--- src/rtl/arm_pkg.sv ---
// ----------------------------------------------------------------------------
// arm_pkg
//   Shared types and constants for the ARM pipeline stages.
//   - INSTR_W      : instruction / PC width in bits
//   - fetch_entry_t: one {pc, instr} fetch record as passed from IF to ID
//   - NOP_INSTR    : instruction word presented to ID when nothing is valid
// ----------------------------------------------------------------------------
package arm_pkg;

  localparam int INSTR_W = 32;

  typedef struct packed {
    logic [INSTR_W-1:0] pc;
    logic [INSTR_W-1:0] instr;
  } fetch_entry_t;

  localparam logic [INSTR_W-1:0] NOP_INSTR = 32'b0;

endpackage : arm_pkg

--- src/rtl/if_id_fetch_queue.sv ---
// ----------------------------------------------------------------------------
// if_id_fetch_queue
//   Show-ahead fetch queue between the IF and ID stages. Buffers up to DEPTH
//   {PC, instruction} pairs, freezes IF when full, and discards everything on
//   a taken branch (wrong-path fetches).
//
// Ports
//   clk        in   rising-edge clock
//   rst        in   asynchronous reset, active-low
//   if_valid   in   IF presents a fetch this cycle
//   if_pc      in   PC+4 value of the fetch
//   if_instr   in   fetched instruction word
//   if_freeze  out  queue full; freezes the IF stage
//   id_freeze  in   ID hazard stall; head entry is held
//   flush      in   branch taken; discard all entries
//   id_valid   out  head entry is valid
//   id_pc      out  head entry PC (0 when empty)
//   id_instr   out  head entry instruction (0 when empty)
//   count      out  number of occupied entries
// ----------------------------------------------------------------------------
module if_id_fetch_queue
  import arm_pkg::*;
#(
  parameter int DEPTH = 4,
  parameter int WIDTH = INSTR_W
) (
  input  logic                       clk,
  input  logic                       rst,
  input  logic                       if_valid,
  input  logic [WIDTH-1:0]           if_pc,
  input  logic [WIDTH-1:0]           if_instr,
  output logic                       if_freeze,
  input  logic                       id_freeze,
  input  logic                       flush,
  output logic                       id_valid,
  output logic [WIDTH-1:0]           id_pc,
  output logic [WIDTH-1:0]           id_instr,
  output logic [$clog2(DEPTH):0]     count
);

  localparam int PTR_W = $clog2(DEPTH);
  localparam int CNT_W = PTR_W + 1;
  localparam logic [CNT_W-1:0] FULL_CNT = CNT_W'(DEPTH);

  logic [WIDTH-1:0] r_mem_pc    [DEPTH];
  logic [WIDTH-1:0] r_mem_instr [DEPTH];
  logic [PTR_W-1:0] r_wr_ptr;
  logic [PTR_W-1:0] r_rd_ptr;
  logic [CNT_W-1:0] r_count;

  logic w_push;
  logic w_pop;

  // Full is decoded from the registered count only, so a pop in the same
  // cycle never opens the queue to a push and id_freeze has no path to IF.
  assign if_freeze = (r_count == FULL_CNT);
  assign id_valid  = (r_count != '0);

  assign w_push = if_valid & ~if_freeze & ~flush;
  assign w_pop  = id_valid & ~id_freeze & ~flush;

  // Show-ahead read mux; an empty queue presents zeros rather than stale data.
  assign id_pc    = id_valid ? r_mem_pc[r_rd_ptr]    : '0;
  assign id_instr = id_valid ? r_mem_instr[r_rd_ptr] : WIDTH'(NOP_INSTR);
  assign count    = r_count;

  // NOTE: the storage array sits in the reset branch on purpose: after reset
  // every entry must read as zero, so it is built from resettable flops
  // rather than a RAM macro.
  always_ff @(posedge clk or negedge rst) begin
    if (!rst) begin
      for (int i = 0; i < DEPTH; i++) begin
        r_mem_pc[i]    <= '0;
        r_mem_instr[i] <= '0;
      end
      r_wr_ptr <= '0;
      r_rd_ptr <= '0;
      r_count  <= '0;
    end else if (flush) begin
      // Branch taken: drop everything, including a same-cycle push or pop.
      r_wr_ptr <= '0;
      r_rd_ptr <= '0;
      r_count  <= '0;
    end else begin
      if (w_push) begin
        r_mem_pc[r_wr_ptr]    <= if_pc;
        r_mem_instr[r_wr_ptr] <= if_instr;
        r_wr_ptr              <= r_wr_ptr + 1'b1;  // DEPTH is a power of two: wraps naturally
      end
      if (w_pop) begin
        r_rd_ptr <= r_rd_ptr + 1'b1;
      end
      case ({w_push, w_pop})
        2'b10:   r_count <= r_count + 1'b1;
        2'b01:   r_count <= r_count - 1'b1;
        default: r_count <= r_count;
      endcase
    end
  end

endmodule : if_id_fetch_queue
--- config.mk ---
export PLATFORM = ihp-sg13g2
export DESIGN_NAME = if_id_fetch_queue
export DESIGN_NICKNAME = d
export VERILOG_FILES = /design/src/rtl/arm_pkg.sv /design/src/rtl/if_id_fetch_queue.sv
export SDC_FILE = /design/constraint.sdc
export NUM_CORES = 1
export LEC_CHECK = 0
export BUFFER_PORTS_ARGS = -buffer_cell sg13g2_buf_4
export CORE_MARGIN = 24
export CORE_UTILIZATION = 55
export CTS_BUF_LIST = sg13g2_buf_4
export DETAILED_ROUTE_END_ITERATION = 10
export GPL_ROUTABILITY_DRIVEN = 0
export PLACE_DENSITY = 0.9
export SLEW_MARGIN = 20
export SYNTH_ARGS = -nofsm -noshare
export SYNTH_HDL_FRONTEND = slang
export SYNTH_SLANG_ARGS = --single-unit
--- constraint.sdc ---
create_clock -name clk -period 1.8 [get_ports clk]
set_clock_uncertainty 0.1 [all_clocks]
set_input_delay 0.27 -clock clk [delete_from_list [all_inputs] [get_ports clk]]
set_output_delay 0.27 -clock clk [all_outputs]
set_load 0.02 [all_outputs]
--- ihp-sg13g2_excerpts/config.mk ---
# Some lines of ihp-sg13g2/config.mk
# The design's config.mk overrides what is set with ?=.
export DONT_USE_CELLS += \
sg13g2_lgcp_1 \
sg13g2_sighold \
sg13g2_slgcp_1 \
sg13g2_dfrbp_2
export MIN_ROUTING_LAYER    ?= Metal2
export MAX_ROUTING_LAYER    ?= Metal5
--- ihp-sg13g2_excerpts/tech.lef ---
# Some lines of ihp-sg13g2/lef/sg13g2_tech.lef
LAYER Metal1
  TYPE ROUTING ;
  DIRECTION HORIZONTAL ;
  PITCH 0.42 ;
  WIDTH 0.16 ;
END Metal1
LAYER Metal2
  TYPE ROUTING ;
  DIRECTION VERTICAL ;
  PITCH 0.48 ;
  WIDTH 0.20 ;
END Metal2
LAYER Metal3
  TYPE ROUTING ;
  DIRECTION HORIZONTAL ;
  PITCH 0.42 ;
  WIDTH 0.20 ;
END Metal3
LAYER Metal4
  TYPE ROUTING ;
  DIRECTION VERTICAL ;
  PITCH 0.48 ;
  WIDTH 0.20 ;
END Metal4
LAYER Metal5
  TYPE ROUTING ;
  DIRECTION HORIZONTAL ;
  PITCH 0.42 ;
  WIDTH 0.20 ;
END Metal5
# Some lines of ihp-sg13g2/lef/sg13g2_stdcell.lef
SITE CoreSite
  CLASS CORE ;
  SIZE 0.48 BY 3.78 ;
END CoreSite
--- ihp-sg13g2_excerpts/setRC.tcl ---
# Some lines of ihp-sg13g2/setRC.tcl
# Resistance in kohm and capacitance in pF, per um of wire. Final timing uses extracted values instead.
set_layer_rc -layer Metal2 -resistance 2.53519E-03 -capacitance 1.69121E-04
set_layer_rc -layer Metal3 -resistance 1.54329E-03 -capacitance 1.82832E-04
set_layer_rc -layer Metal4 -resistance 6.31424E-04 -capacitance 1.66454E-04
set_layer_rc -layer Metal5 -resistance 6.84051E-04 -capacitance 8.57431E-05
set_wire_rc -signal -resistance 2.07259E-03 -capacitance 1.73072E-04
set_wire_rc -clock -resistance 2.48603E-03 -capacitance 1.44812E-04
--- ihp-sg13g2_excerpts/cells.lib ---
/* Excerpt of the cell library that the flow read, with its values unchanged. It holds, for a
   selection of cell families, the type with the most instances after synthesis of the first run.
   Some cells of the worst setup path after layout of the first run are included. Some of that
   path's arcs have their delay table, with only the index points near the path's slews and loads.
   Where several tables fit an arc's edges, the slowest sets its delay; tables that set no delay on
   this path are left out. Further tables are examples, with their first few index points only.
   Everything else is left out. */
/* ihp-sg13g2/lib/sg13g2_stdcell_typ_1p20V_25C.lib */
library (sg13g2_stdcell_typ_1p20V_25C) {
  delay_model : table_lookup;
  capacitive_load_unit (1,pf);
  leakage_power_unit : "1pW";
  time_unit : "1ns";
  voltage_unit : "1V";
  input_threshold_pct_fall : 50;
  input_threshold_pct_rise : 50;
  nom_temperature : 25;
  nom_voltage : 1.2;
  output_threshold_pct_fall : 50;
  output_threshold_pct_rise : 50;
  slew_lower_threshold_pct_fall : 20;
  slew_lower_threshold_pct_rise : 20;
  slew_upper_threshold_pct_fall : 80;
  slew_upper_threshold_pct_rise : 80;
  operating_conditions (sg13g2_stdcell_typ_1p20V_25C) {
    process : 1;
    temperature : 25;
    voltage : 1.2;
  }
  lu_table_template (TIMING_DELAY_7x7ds1) {
    variable_1 : input_net_transition;
    variable_2 : total_output_net_capacitance;
  }
  power_lut_template (passive_POWER_7x1ds1) {
    variable_1 : input_transition_time;
  }
  cell (sg13g2_buf_16) {
    area : 45.36;
    cell_leakage_power : 1385.39;
    pin (X) {
      direction : "output";
      function : "A";
      max_capacitance : 4.8;
    }
    pin (A) {
      direction : "input";
      capacitance : 0.0170499;
    }
  }
  cell (sg13g2_buf_2) {
    area : 9.072;
    pin (X) {
      direction : "output";
      function : "A";
      max_capacitance : 0.6;
      timing () {
        related_pin : "A";
        timing_sense : positive_unate;
        timing_type : combinational;
        cell_rise (TIMING_DELAY_7x7ds1) {
          index_1 ("0.0186, 0.0966");
          index_2 ("0.0468, 0.078");
          values ( \
            "0.126202, 0.169967", \
            "0.164723, 0.20844" \
          );
        }
      }
    }
    pin (A) {
      direction : "input";
      capacitance : 0.00261926;
    }
  }
  cell (sg13g2_buf_8) {
    area : 23.5872;
    pin (X) {
      direction : "output";
      function : "A";
      max_capacitance : 2.4;
      timing () {
        related_pin : "A";
        timing_sense : positive_unate;
        timing_type : combinational;
        cell_rise (TIMING_DELAY_7x7ds1) {
          index_1 ("0.0186, 0.0966, 0.174");
          index_2 ("0.001, 0.1872");
          values ( \
            "0.0558704, 0.128711", \
            "0.0936785, 0.167695", \
            "0.118276, 0.194256" \
          );
        }
      }
    }
    pin (A) {
      direction : "input";
      capacitance : 0.00856578;
    }
  }
  cell (sg13g2_dfrbpq_1) {
    area : 48.9888;
    cell_leakage_power : 510.516;
    pin (Q) {
      direction : "output";
      function : "IQ";
      max_capacitance : 0.3;
      timing () {
        related_pin : "CLK";
        timing_sense : non_unate;
        timing_type : rising_edge;
        cell_rise (TIMING_DELAY_7x7ds1) {
          index_1 ("0.0186, 0.0966, 0.174");
          index_2 ("0.001, 0.0234");
          values ( \
            "0.156312, 0.221556", \
            "0.193883, 0.259702", \
            "0.219552, 0.28525" \
          );
        }
      }
    }
    pin (CLK) {
      direction : "input";
      capacitance : 0.00276968;
      internal_power () {
        rise_power (passive_POWER_7x1ds1) {
          index_1 ("0.0186, 0.0966");
          values ( \
            "0.0110468, 0.0106605" \
          );
        }
      }
    }
    pin (D) {
      direction : "input";
      capacitance : 0.00141962;
    }
    pin (RESET_B) {
      direction : "input";
      capacitance : 0.00508666;
    }
    ff (IQ,IQN) {
      clear : "RESET_B'";
      clocked_on : "CLK";
      next_state : "D";
    }
  }
  cell (sg13g2_mux2_1) {
    area : 18.144;
    cell_leakage_power : 246.339;
    pin (X) {
      direction : "output";
      function : "(!S*A0)+(S*A1)";
      max_capacitance : 0.3;
    }
    pin (A0) {
      direction : "input";
      capacitance : 0.00278055;
    }
    pin (A1) {
      direction : "input";
      capacitance : 0.00288461;
    }
    pin (S) {
      direction : "input";
      capacitance : 0.00505031;
    }
  }
  cell (sg13g2_mux4_1) {
    area : 38.1024;
    pin (X) {
      direction : "output";
      function : "(A0*(!S0*!S1))+(A1*(S0*!S1))+(A2*(!S0*S1))+(A3*(S0*S1))";
      max_capacitance : 0.3;
      timing () {
        related_pin : "S0";
        timing_sense : negative_unate;
        timing_type : combinational;
        when : "(A2 * !A3 * S1)";
        cell_fall (TIMING_DELAY_7x7ds1) {
          index_1 ("0.0966, 0.174, 0.3294");
          index_2 ("0.001, 0.0234");
          values ( \
            "0.234428, 0.315231", \
            "0.259685, 0.3404", \
            "0.296848, 0.377372" \
          );
        }
      }
    }
    pin (A0) {
      direction : "input";
      capacitance : 0.0027824;
    }
    pin (A1) {
      direction : "input";
      capacitance : 0.00275974;
    }
    pin (A2) {
      direction : "input";
      capacitance : 0.00278105;
    }
    pin (A3) {
      direction : "input";
      capacitance : 0.00284281;
    }
    pin (S0) {
      direction : "input";
      capacitance : 0.00824878;
    }
    pin (S1) {
      direction : "input";
      capacitance : 0.00501805;
    }
  }
  cell (sg13g2_nor2b_1) {
    area : 9.072;
    cell_leakage_power : 130.258;
    pin (Y) {
      direction : "output";
      function : "!(A+!B_N)";
      max_capacitance : 0.3;
      timing () {
        related_pin : "B_N";
        timing_sense : positive_unate;
        timing_type : combinational;
        cell_fall (TIMING_DELAY_7x7ds1) {
          index_1 ("0.0186, 0.0966");
          index_2 ("0.001, 0.0234");
          values ( \
            "0.0589287, 0.112919", \
            "0.0923238, 0.147495" \
          );
        }
      }
    }
    pin (A) {
      direction : "input";
      capacitance : 0.00292348;
    }
    pin (B_N) {
      direction : "input";
      capacitance : 0.00226593;
    }
  }
}
After elaboration in Yosys (flattened, before gate mapping):

Cells that the tools add are included.
W data, S select, Z words.

* mux-type cells: 18
* equality and inequality tests: 3
* order comparisons: 3
* reductions and logical operators: 6
* add/subtract/negate cells: 4
* bitwise gates (word level): 9

Operators with widths (number)
* $bwmux W128: 2
* $mux W32: 7
* $bmux W32 S2: 2
* $demux W32 S2: 1
* $mux W2: 4
* $ge A3 B3 Y1 const B: 2
* $not A2 Y3: 2
* $pmux W3 S2: 1
* $reduce_bool A3 Y1: 2
* $add A2 B1 Y2 const B: 2
* $and A1 B1 Y1: 4
* $reduce_bool A2 Y1: 2
* $add A3 B1 Y3 const B: 1
* $eq A3 B3 Y1 const B: 1
* $lt A3 B1 Y1 const B: 1
* $mux W3: 1
* $not A1 Y1: 3
* $sub A3 B1 Y3 const B: 1
* $eq A2 B1 Y1 const B: 1
* $eq A2 B2 Y1 const B: 1
* $reduce_and A2 Y1: 1
* $logic_and A1 B1 Y1: 1

* word-level logic and storage cells: 54
* output and inout bits: 69
* bits in registers: 263
* bits of input ports: 69

Depth between registers and ports, before layout:

Gate-level depths: netlist of the first run.

* depth after elaboration: 7
* mapped depth: 9
* mapped depth without buffers: 4

Worst setup path before layout of the first run:

Ideal clock, no wire load.

* kind: register to register
* from: reg r_count[0], in the netlist count[0]
* to: reg r_mem_instr[64] (netlist bit)
* required time: 1582 ps
* cell stages (with the launch flop): 10
* buffers on the path: 5
* slack: 436 ps
* data arrival time: 1146 ps
* clock period less this slack: 1364 ps
* library setup time: 118 ps
* cell sequence: dfrbpq_1 buf_16 nand2b_2 o21ai_1 buf_4 or4_1 buf_8 buf_16 buf_16 mux2_1

* cells in the longest elaborated chain, start to end: 5

RTL lines
* from (decl): line if_id_fetch_queue.sv:49 `logic [CNT_W-1:0] r_count;`
* from (signal assigned): line if_id_fetch_queue.sv:94 `2'b10: r_count <= r_count + 1'b1;`
* from (signal assigned): line if_id_fetch_queue.sv:95 `2'b01: r_count <= r_count - 1'b1;`
* from (signal assigned): line if_id_fetch_queue.sv:96 `default: r_count <= r_count;`
* $eq A3 B3 Y1: line if_id_fetch_queue.sv:56 `assign if_freeze = (r_count == FULL_CNT);`
* $not A1 Y1: line if_id_fetch_queue.sv:59 `assign w_push = if_valid & ~if_freeze & ~flush;`
* $and A1 B1 Y1 (2 in series): line if_id_fetch_queue.sv:59
* $reduce_and A2 Y1 (no line)
* to (signal, indexed assignment): line if_id_fetch_queue.sv:87 `r_mem_instr[r_wr_ptr] <= if_instr;`
* to (decl): line if_id_fetch_queue.sv:46 `logic [WIDTH-1:0] r_mem_instr [DEPTH];`

No other way between the ends.
A chain may end at the register's enable or synchronous reset.

Worst setup path after layout of the first run:

* from: reg r_rd_ptr[0]
* to: out id_instr[28]

* cells in the longest elaborated chain, start to end: 5

RTL lines
* from (decl): line if_id_fetch_queue.sv:48 `logic [PTR_W-1:0] r_rd_ptr;`
* from (signal assigned): line if_id_fetch_queue.sv:91 `r_rd_ptr <= r_rd_ptr + 1'b1;`
* $not A2 Y3 (implied by the code): line if_id_fetch_queue.sv:64 `assign id_instr = id_valid ? r_mem_instr[r_rd_ptr] : WIDTH'(NOP_INSTR);`
* $bmux W32 S2: line if_id_fetch_queue.sv:64
* $mux W32 (implied by the code) (2 in series): line if_id_fetch_queue.sv:64
* $mux W32: line if_id_fetch_queue.sv:64
* to (decl): line if_id_fetch_queue.sv:37 `output logic [WIDTH-1:0] id_instr,`

No other way between the ends. The select of a mux whose other input is x is not followed.

Cells and area after synthesis of the first run, for the excerpt's cell types:

Cells by type
* dfrbpq_1: number 263, total area 12884.1 um^2
* mux2_1: number 251, total area 4554.1 um^2
* mux4_1: number 64, total area 2438.6 um^2
* nor2b_1: number 64, total area 580.6 um^2
* buf_16: number 28, total area 1270.1 um^2
* buf_2: number 4, total area 36.3 um^2
* buf_8: number 3, total area 70.8 um^2
* types not in the excerpt (22): number 72, total area 762.0 um^2
* total: number 749, total area 22596.5 um^2

Slew, load and delay along the final worst setup path of the first run:

With extracted wires. A load is pins plus wire; the timer also models wire resistance, so a delay can differ from the table's value at that load.

* kind: register to output
* clock arrival at the launching flip-flop: 0.3692 ns

Arc by arc
* dfrbpq_1: arc CLK -> Q, transitions rise -> rise, wire delay to the input 0.0000 ns, input slew 0.0421 ns, load 0.0226 pF, arc delay 0.2307 ns, output arrival 0.5999 ns
* buf_8: arc A -> X, transitions rise -> rise, wire delay to the input 0.0003 ns, input slew 0.0986 ns, load 0.0647 pF, arc delay 0.1190 ns, output arrival 0.7191 ns
* buf_2: arc A -> X, transitions rise -> rise, wire delay to the input 0.0005 ns, input slew 0.0464 ns, load 0.0746 pF, arc delay 0.1780 ns, output arrival 0.8976 ns
* mux4_1: arc S0 -> X, transitions rise -> fall, wire delay to the input 0.0010 ns, input slew 0.1579 ns, load 0.0068 pF, arc delay 0.2752 ns, output arrival 1.1738 ns
* nor2b_1: arc B_N -> Y, transitions fall -> fall, wire delay to the input 0.0001 ns, input slew 0.0495 ns, load 0.0044 pF, arc delay 0.0805 ns, output arrival 1.2544 ns
* buf_4: arc A -> X, transitions fall -> fall, wire delay to the input 0.0000 ns, input slew 0.0331 ns, load 0.0246 pF, arc delay 0.0856 ns, output arrival 1.3400 ns

* data arrival time: 1.3406 ns
* required time: 1.4300 ns
* slack: 0.0894 ns

==> flow_metrics.tcl, run 1 <==
set metrics [dict create \
    floorplan.initialDensity_pct 56.8 \
    cts_buffer_depth 3 \
    io_pins 138 \
    end_kind "output port" \
    insertion_delay_ps 370 \
    post_drt_wl_per_cell_microns 36.3 \
    power_leakage_nw 1080 \
    worstPathCellList "buf_8 > buf_2 > mux4_1 > nor2b_1 > buf_4" \
    design_area_sq_mm 0.0265 \
    ant_nets 0 \
    synthMuxAreaShare_pct 31.4 \
    clockRootBuffer "buf_4" \
    grt_usage_pct 8.48 \
    area_delta_synth_final_pct 17.2 \
    wirelength_mm 40.2 \
    finish.utilization_pct 66.5 \
    slowest_delay_ps 280 \
    rr_endpoint "r_mem_instr[82]$_DFFE_PN0P_" \
    hold_start "if_valid" \
    synth.most_common_cell "dfrbpq_1" \
    power.density_mw_per_mm2 597 \
    drc 0 \
    status "finished clean" \
    worstRegToRegCells 6 \
    synth_warnings 1 \
    antenna_found_initial 0 \
    grt_pass1_vias 8146 \
    avgSynthCellArea_sq_um 30.2 \
    slew_viol_final 0 \
    nNetsFinal 1153 \
    hold_path_end "count[0]$_DFFE_PN0P_" \
    rsz0062_at_grt "true" \
    syn_nets 818 \
    synth-main-ff-cell "dfrbpq_1" \
    ys_types 29 \
    clk_pin_slew_ps 40 \
    final.min_clock_period_ps 1710 \
    core_sq_mm 0.0398 \
    cts_tree "built" \
    die_h_microns 251 \
    syn_inst 749 \
    worstMarginPinSlew_ps 311 \
    synth_xor_area_share_pct 0.257 \
    crit_path_start_kind "flip-flop" \
    cp.depth 5 \
    r2r_start "count[2]$_DFFE_PN0P_" \
    antenna-diode-count 0 \
    fmax_ghz 0.585 \
    grt_pass1_wl_mm 61.7 \
    drive_gt1_share_pct 25.1 \
    wl_metal2_mm 22.1 \
    critPathArrivalTime_ps 1340 \
    setup_viol 0 \
    max-slew-margin-rel_pct 87.6 \
    drv_cap 0 \
    portBuffers 137 \
    critPathSlowestCell "mux4_1" \
    firstDrtPassIters 6 \
    wl_metal4_microns 537 \
    n_tap_cell 0 \
    synth_top_area_share_pct 57.0 \
    required_ps 1430 \
    cts_max_level 3 \
    synth_seq_cells 263 \
    vias_per_cell 6.55 \
    ys_top_cells_by_count "dfrbpq_1, mux2_1, mux4_1, nor2b_1, buf_16" \
    ys_seq_area_share_pct 57.0 \
    vias 7255 \
    grt_max_degree 9 \
    r2r_setup_slack_ps 150 \
    path_delay_family "buffers and inverters" \
    yosys.area_share.simple_pct 3.73 \
    cts_buffers 54 \
    metal3_length_mm 17.6 \
    drv_fanout 0 \
    ir_drop_mv 5.35 \
    final_hold_viol_count 0 \
    synth_comb_area_leader "multiplexers" \
    whs_path_depth 4 \
    cp_num_buf_inv 3 \
    first_iter_violations 282 \
    post_dp_cell_area_sq_mm 0.0243 \
    hp-class "input pin to flip-flop" \
    route.top_layer_used "Metal4" \
    total_power_mw 15.8 \
    synth_area_sq_mm 0.0226 \
    overflow 0 \
    crit_fanout 8 \
    clock_sinks 263 \
    row_count 52 \
    synth_compound_area_share_pct 0.377 \
    hpwlAfterDp_mm 29.4 \
    synthTopCellsByArea "dfrbpq_1, mux2_1, mux4_1" \
    dieArea_sq_mm 0.0628 \
    die_x_microns 251 \
    path_class "flip-flop to output port" \
    finalCritPeriodShare_pct 95.0 \
    synth_top_area_cell "dfrbpq_1" \
]
==> how the worst max path moves through the flow <==
| stage | startpoint | endpoint |
|---|---|---|
| finish | r_rd_ptr[0]$_DFFE_PN0P_ | id_instr[28] |
| floorplan | count[0]$_DFFE_PN0P_ | r_mem_instr[64]$_DFFE_PN0P_ |
| CTS | r_rd_ptr[0]$_DFFE_PN0P_ | id_instr[12] |
| global route | r_rd_ptr[0]$_DFFE_PN0P_ | id_instr[28] |
| detailed placement | count[2]$_DFFE_PN0P_ | r_mem_instr[82]$_DFFE_PN0P_ |
| global placement | count[2]$_DFFE_PN0P_ | r_mem_pc[91]$_DFFE_PN0P_ |
==> worst min-delay path, stage by stage <==
cell	delay [ps]
buf_4	80
xor2_1	70
a22oi_1	90
nor4_1	60
==> what timing repair did <==
item	in CTS	in global routing
gates resized for setup	4	24
hold endpoints to repair	252	1
pin swaps	1	0
setup buffers	3	0
setup endpoints to repair	44	46
hold buffers	64	1
==> state kept, by name, summed over array words and instances, names as in the netlist <==
name,flops
count,3
r_rd_ptr,2
r_mem_instr,128
r_wr_ptr,2
r_mem_pc,128
==> cell families after synthesis <==
group / Yosys count
muxes: 320
DFF: 263
and+or+nand+nor: 88
buffers and inverters: 65
AOI/OAI and AO/OA: 9
xor gates and xnor gates: 4
==> power by group <==
| part | switching, mW | total [mW] | internal (mW) |
|---|---|---|---|
| Combinational | 0.837 | 2.61 | 1.77 |
| Clock | 1.38 | 2.59 | 1.21 |
| Sequential | 0.601 | 10.6 | 10.0 |
==> placed cells by master (no fill, tap or decap), types with 2 or more instances in the layout <==
cell type,Yosys,layout
mux2_1,251,251
mux2_2,5,5
inv_4,0,2
buf_2,4,38
a21oi_1,2,2
buf_1,17,67
nor3_1,2,2
nor2_1,8,8
inv_2,0,3
xnor2_1,3,3
a22oi_1,2,2
buf_4,7,203
inv_1,6,24
nor2b_1,64,64
dfrbpq_1,263,263
o21ai_1,5,5
mux4_1,64,64
buf_8,3,22
dlygate4sd3_1,0,65
nor4_1,2,2
or4_2,3,3
==> metrics by stage <==
step           cells  hold WS, ps  setup slack (ps)  TNS [ps]
6_report        1108          123              89.4         0
5_1_grt         1108         83.4             -14.4     -34.9
4_1_cts         1107         9.79             -36.3      -220
3_5_place_dp     960          210               182         0
3_3_place_gp     960          208               270         0
2_1_floorplan    749          199               436         0
==> routing by layer <==
| metal | global-route usage [%] | up-vias |
|---|---|---|
| Metal5 | 0 | - |
| Metal4 | 0 | 0 |
| Metal2 | 21.5 | 3439 |
| Metal3 | 13.3 | 91 |
| Metal1 | - | 3725 |
==> cell type report <==
| cell class | instances | area (sq um) |
|---|---|---|
| Multi-Input combinational cell | 421 | 8080 |
| Timing Repair Buffer | 338 | 4530 |
| Clock inverter | 23 | 142 |
| Inverter | 6 | 32.7 |
| Fill cell | 1625 | 13300 |
| Clock buffer | 57 | 827 |
| Sequential cell | 263 | 12900 |
Power figures use the tool's default switching activity.
==> run 2: changes to the inputs <==
--- a/config.mk
+++ b/config.mk
@@ -12,6 +12,7 @@
 export DETAILED_ROUTE_END_ITERATION = 10
 export GPL_ROUTABILITY_DRIVEN = 0
 export PLACE_DENSITY = 0.9
+export REMOVE_ABC_BUFFERS = 1
 export SLEW_MARGIN = 20
 export SYNTH_ARGS = -nofsm -noshare
 export SYNTH_HDL_FRONTEND = slang
==> flow_metrics.tcl, run 2 (synthesis results as in run 1) <==
set metrics [dict create \
    status "finished clean" \
    ir_drop_mv 6.98 \
    final.min_clock_period_ps 1780 \
    grt_pass1_vias 8150 \
    cp_common_cell "buf_4" \
    final_hold_viol_count 0 \
    area_delta_synth_final_pct 17.4 \
    final_cell_mix "dfrbpq_1, mux2_1, buf_4" \
    critPathArrivalTime_ps 1410 \
    cts_buffers 53 \
    dp_cells 966 \
    cts_buffer_depth 3 \
    grt_usage_pct 8.22 \
    antenna_found_initial 0 \
    worstPathCellList "buf_8 > buf_4 > mux4_1 > nor2b_1 > buf_4" \
    grt_pass1_wl_mm 60.3 \
    overflow 0 \
    final-seq-area_sq_mm 0.0129 \
    cts_tree "built" \
    slew_viol_final 0 \
    rsz0062_at_grt "true" \
    hp-class "input pin to flip-flop" \
    crit_path_start_kind "flip-flop" \
    die_x_microns 251 \
    crit_fanout 7 \
    floorplan.initialDensity_pct 56.8 \
    vias_per_cell 6.46 \
    drv_cap 0 \
    post_drt_wl_per_cell_microns 35.5 \
    layout_commonest_cell "dfrbpq_1" \
    cts_max_level 3 \
    setup_viol 0 \
    row_count 52 \
    worstMarginPinSlew_ps 347 \
    hpwlAfterDp_mm 29.4 \
    dp_slack_ps 146 \
    path_class "flip-flop to output port" \
    first_iter_violations 284 \
    clk_pin_slew_ps 50 \
    required_ps 1430 \
    slowest_delay_ps 250 \
    final_cells 1115 \
    portBuffers 137 \
    core_sq_mm 0.0398 \
    drv_fanout 0 \
    drc 0 \
    drive_gt1_share_pct 24.8 \
    cp_num_buf_inv 3 \
    n_tap_cell 0 \
    nNetsFinal 1160 \
    ant_nets 0 \
    dieArea_sq_mm 0.0628 \
    grt_max_degree 9 \
    die_h_microns 251 \
    antenna-diode-count 0 \
    insertion_delay_ps 380 \
    path_delay_family "buffers and inverters" \
    clockRootBuffer "buf_4" \
    firstDrtPassIters 4 \
    power.density_mw_per_mm2 596 \
    finalCritPeriodShare_pct 98.6 \
    clock_sinks 263 \
    layout_setup_ws_ps 24.8 \
    vias 7202 \
    critPathSlowestCell "dfrbpq_2" \
    max-slew-margin-rel_pct 86.2 \
    power_leakage_nw 1080 \
    fill_cells 1631 \
    wirelength_mm 39.6 \
    fmax_ghz 0.563 \
    io_pins 138 \
    end_kind "output port" \
    multi_input_area_sq_mm 0.00809 \
]
==> run 2: changes by cell type in the layout (fill, tap and decap cells not counted), moves of 4 or more <==
cell / previous run / this run
buf_1: 67 / 84
buf_2: 38 / 28
dfrbpq_1: 263 / 259
dfrbpq_2: 0 / 4
nor2b_1: 64 / 60
nor2b_2: 0 / 4
==> run 2: power by group <==
part	internal [mW]	switching, mW	total (mW)
combinational	1.78	0.833	2.61
clock	1.21	1.37	2.58
sequential	10.0	0.581	10.6
total	13.0	2.79	15.8
==> run 2: final cells by class <==
class	instances	area share [%]
sequential	263	48.6
clock inverter	22	0.499
inverter	6	0.123
clock buffer	57	3.12
multi-input combinational	421	30.5
timing repair buffer	346	17.2
==> run 2: worst paths after layout <==
kind	startpoint	endpoint	slack, ps	cells after the start
worst max-delay path	r_rd_ptr[0]$_DFFE_PN0P_	id_pc[16]	20	5
worst min-delay path	if_valid	count[0]$_DFFE_PN0P_	110	4
worst max register to register	count[2]$_DFFE_PN0P_	r_mem_instr[99]$_DFFE_PN0P_	210	5
worst min register to register	r_mem_pc[52]$_DFFE_PN0P_	r_mem_pc[52]$_DFFE_PN0P_	220	1
max in group asynchronous	rst	r_mem_pc[45]$_DFFE_PN0P_	920	4
min in group asynchronous	rst	r_mem_pc[34]$_DFFE_PN0P_	180	2
==> run 2: layer usage <==
layer,wire length (microns),GRT usage (%),vias to the layer above
Metal1,-,-,3734
Metal2,21300,19.8,3416
Metal3,18100,13.6,52
Metal4,237,0,0
Metal5,0,0,-
==> run 2: worst min-delay path: stages <==
cell     delay [ps]
buf_4            80
xor2_1           60
a22oi_1          90
nor4_1           60
==> run 2: what timing repair did <==
item | 4_1_cts | 5_1_grt
gates resized for setup | 5 | 23
endpoints found under the setup margin | 58 | 53
hold buffers | 65 | 1
endpoints found under the hold margin | 257 | 1
pin swaps | 1 | 0
setup buffers | 2 | 2
==> run 2: through the flow <==
step | hold slack, ps | TNS (ps) | utilization [%] | power [mW] | cell area (sq um)
4_1_cts | 2.90 | 0 | 66.3 | 15.8 | 26400
3_5_place_dp | 210 | 0 | 61.1 | 13.2 | 24300
2_1_floorplan | 199 | -105880 | - | 12.3 | 21000
6_report | 111 | 0 | 66.6 | 15.8 | 26500
3_3_place_gp | 208 | 0 | 61.1 | 13.1 | 24300
5_1_grt | 77.1 | -120 | 66.6 | 16.3 | 26500
==> run 3: changes to the inputs <==
--- a/config.mk
+++ b/config.mk
@@ -5,13 +5,13 @@
 export SDC_FILE = /design/constraint.sdc
 export NUM_CORES = 1
 export LEC_CHECK = 0
-export BUFFER_PORTS_ARGS = -buffer_cell sg13g2_buf_4
+export BUFFER_PORTS_ARGS = -buffer_cell sg13g2_buf_2
 export CORE_MARGIN = 24
-export CORE_UTILIZATION = 55
+export CORE_UTILIZATION = 50
 export CTS_BUF_LIST = sg13g2_buf_4
 export DETAILED_ROUTE_END_ITERATION = 10
 export GPL_ROUTABILITY_DRIVEN = 0
-export PLACE_DENSITY = 0.9
+export PLACE_DENSITY = 0.87
 export REMOVE_ABC_BUFFERS = 1
 export SLEW_MARGIN = 20
 export SYNTH_ARGS = -nofsm -noshare
==> constraint.sdc (replaced) <==
create_clock -name clk -period 1.6 [get_ports clk]
set_clock_uncertainty 0.1 [all_clocks]
set_input_delay 0.24 -clock clk [delete_from_list [all_inputs] [get_ports clk]]
set_output_delay 0.24 -clock clk [all_outputs]
set_load 0.02 [all_outputs]
==> flow_metrics.tcl, run 3 (synthesis results as in run 1) <==
set metrics [dict create \
    hpwlAfterDp_mm 29.6 \
    io_pins 138 \
    cts_tree "built" \
    finalCritPeriodShare_pct 106 \
    hp-class "input pin to flip-flop" \
    design_area_sq_mm 0.0273 \
    final_hold_viol_count 0 \
    portBuffers 137 \
    status "complete, but fails checks" \
    overflow 0 \
    drv_fanout 0 \
    firstDrtPassIters 4 \
    n_tap_cell 0 \
    final.min_clock_period_ps 1690 \
    post_dp_cell_area_sq_mm 0.0238 \
    slew_viol_final 0 \
    cts_buffers 55 \
    insertion_delay_ps 380 \
    drv_cap 0 \
    metal4_usage_pct 0.0821 \
    vias 7365 \
    ant_nets 0 \
    dieArea_sq_mm 0.0679 \
    required_ps 1260 \
    grt_usage_pct 7.80 \
    die_h_microns 261 \
    floorplan.initialDensity_pct 51.2 \
    layout_setup_ws_ps -93.8 \
    crit_path_start_kind "flip-flop" \
    vias_per_cell 6.44 \
    final_cell_mix "dfrbpq_1, mux2_1, buf_2" \
    power_leakage_nw 1340 \
    fill_cells 1849 \
    failed_checks "negative setup slack" \
    cts_max_level 3 \
    layout_commonest_cell "dfrbpq_1" \
    grt_max_degree 9 \
    critPathArrivalTime_ps 1350 \
    post_drt_wl_per_cell_microns 36.6 \
    end_kind "output port" \
    crit_fanout 7 \
    clock_sinks 263 \
    drc 0 \
    die_x_microns 261 \
    cts_buffer_depth 3 \
    first_iter_violations 331 \
    antenna-diode-count 0 \
    ir_drop_mv 6.39 \
    path_class "flip-flop to output port" \
    worstMarginPinSlew_ps 250 \
    core_sq_mm 0.0441 \
    antenna_found_initial 0 \
    grt_pass1_vias 8294 \
    busiest_layer "Metal2" \
    dp_cells 972 \
    final_cells 1144 \
    clk_pin_slew_ps 50 \
    nNetsFinal 1182 \
    use_metal2_pct 19.7 \
    setup_viol 38 \
    clockRootBuffer "buf_4" \
    area_delta_synth_final_pct 20.9 \
    rsz0062_at_grt "true" \
    drive_gt1_share_pct 30.8 \
    grtUsagemetal3_pct 12.2 \
    grt_pass1_wl_mm 62.2 \
    row_count 55 \
    fmax_ghz 0.590 \
    wirelength_mm 41.9 \
    max-slew-margin-rel_pct 90.0 \
    power.density_mw_per_mm2 666 \
]
==> run 3: what timing repair did <==
action / in CTS / in global routing
hold endpoints to repair: 260 / 0
hold buffers: 66 / 0
endpoints found under the setup margin: 65 / 65
pin swaps: 1 / 1
setup buffers: 4 / 15
gates resized for setup: 98 / 61
==> run 3: layout make-up <==
type,count,area [sq um],share of cell area (%)
multi-input combinational,421,8200,30.0
sequential,263,12900,47.2
inverter,6,34.5,0.126
timing repair buffer,366,5160,18.9
clock buffer,57,827,3.03
clock inverter,31,203,0.744
==> run 3: through the flow <==
stage	setup TNS [ps]	setup WS (ps)	utilization, %	hold WS (ps)	total power, mW
floorplan	-153780	-1370	-	193	13.8
global placement	0	124	53.9	208	14.6
detailed placement	0	94.0	53.9	210	14.7
CTS	-2320	-76.3	60.4	50.2	17.9
global route	-7380	-215	61.9	52.6	18.8
finish	-871	-93.8	61.9	75.1	18.2
==> run 3: where the power goes <==
group	switching [mW]	internal, mW
sequential	0.671	11.3
combinational	1.02	2.20
clock	1.62	1.39
==> run 3: worst paths after layout <==
path,start,endpoint,slack (ps),depth (start not counted)
min in group asynchronous,rst,r_mem_instr[45]$_DFFE_PN0P_,360,2
hold / removal,flush,r_wr_ptr[0]$_DFFE_PN0P_,80,3
max in group asynchronous,rst,r_mem_instr[34]$_DFFE_PN0P_,470,5
setup / recovery,r_rd_ptr[0]$_DFFE_PN0P_,id_pc[3],-90,5
setup reg to reg,count[2]$_DFFE_PN0P_,r_mem_instr[67]$_DFFE_PN0P_,130,7
hold reg to reg,r_mem_pc[69]$_DFFE_PN0P_,r_mem_pc[69]$_DFFE_PN0P_,220,1
==> run 3: worst max-delay path, stage by stage (launching register included) <==
cell,delay (ps)
dfrbpq_2,240
buf_8,120
buf_16,90
mux4_1,230
nor2b_1,150
buf_2,130
==> run 3: layer usage <==
metal   up-vias  wire [microns]
Metal1     3789               -
Metal2     3501           23600
Metal3       75           17900
Metal4        0             411
Metal5        -               0
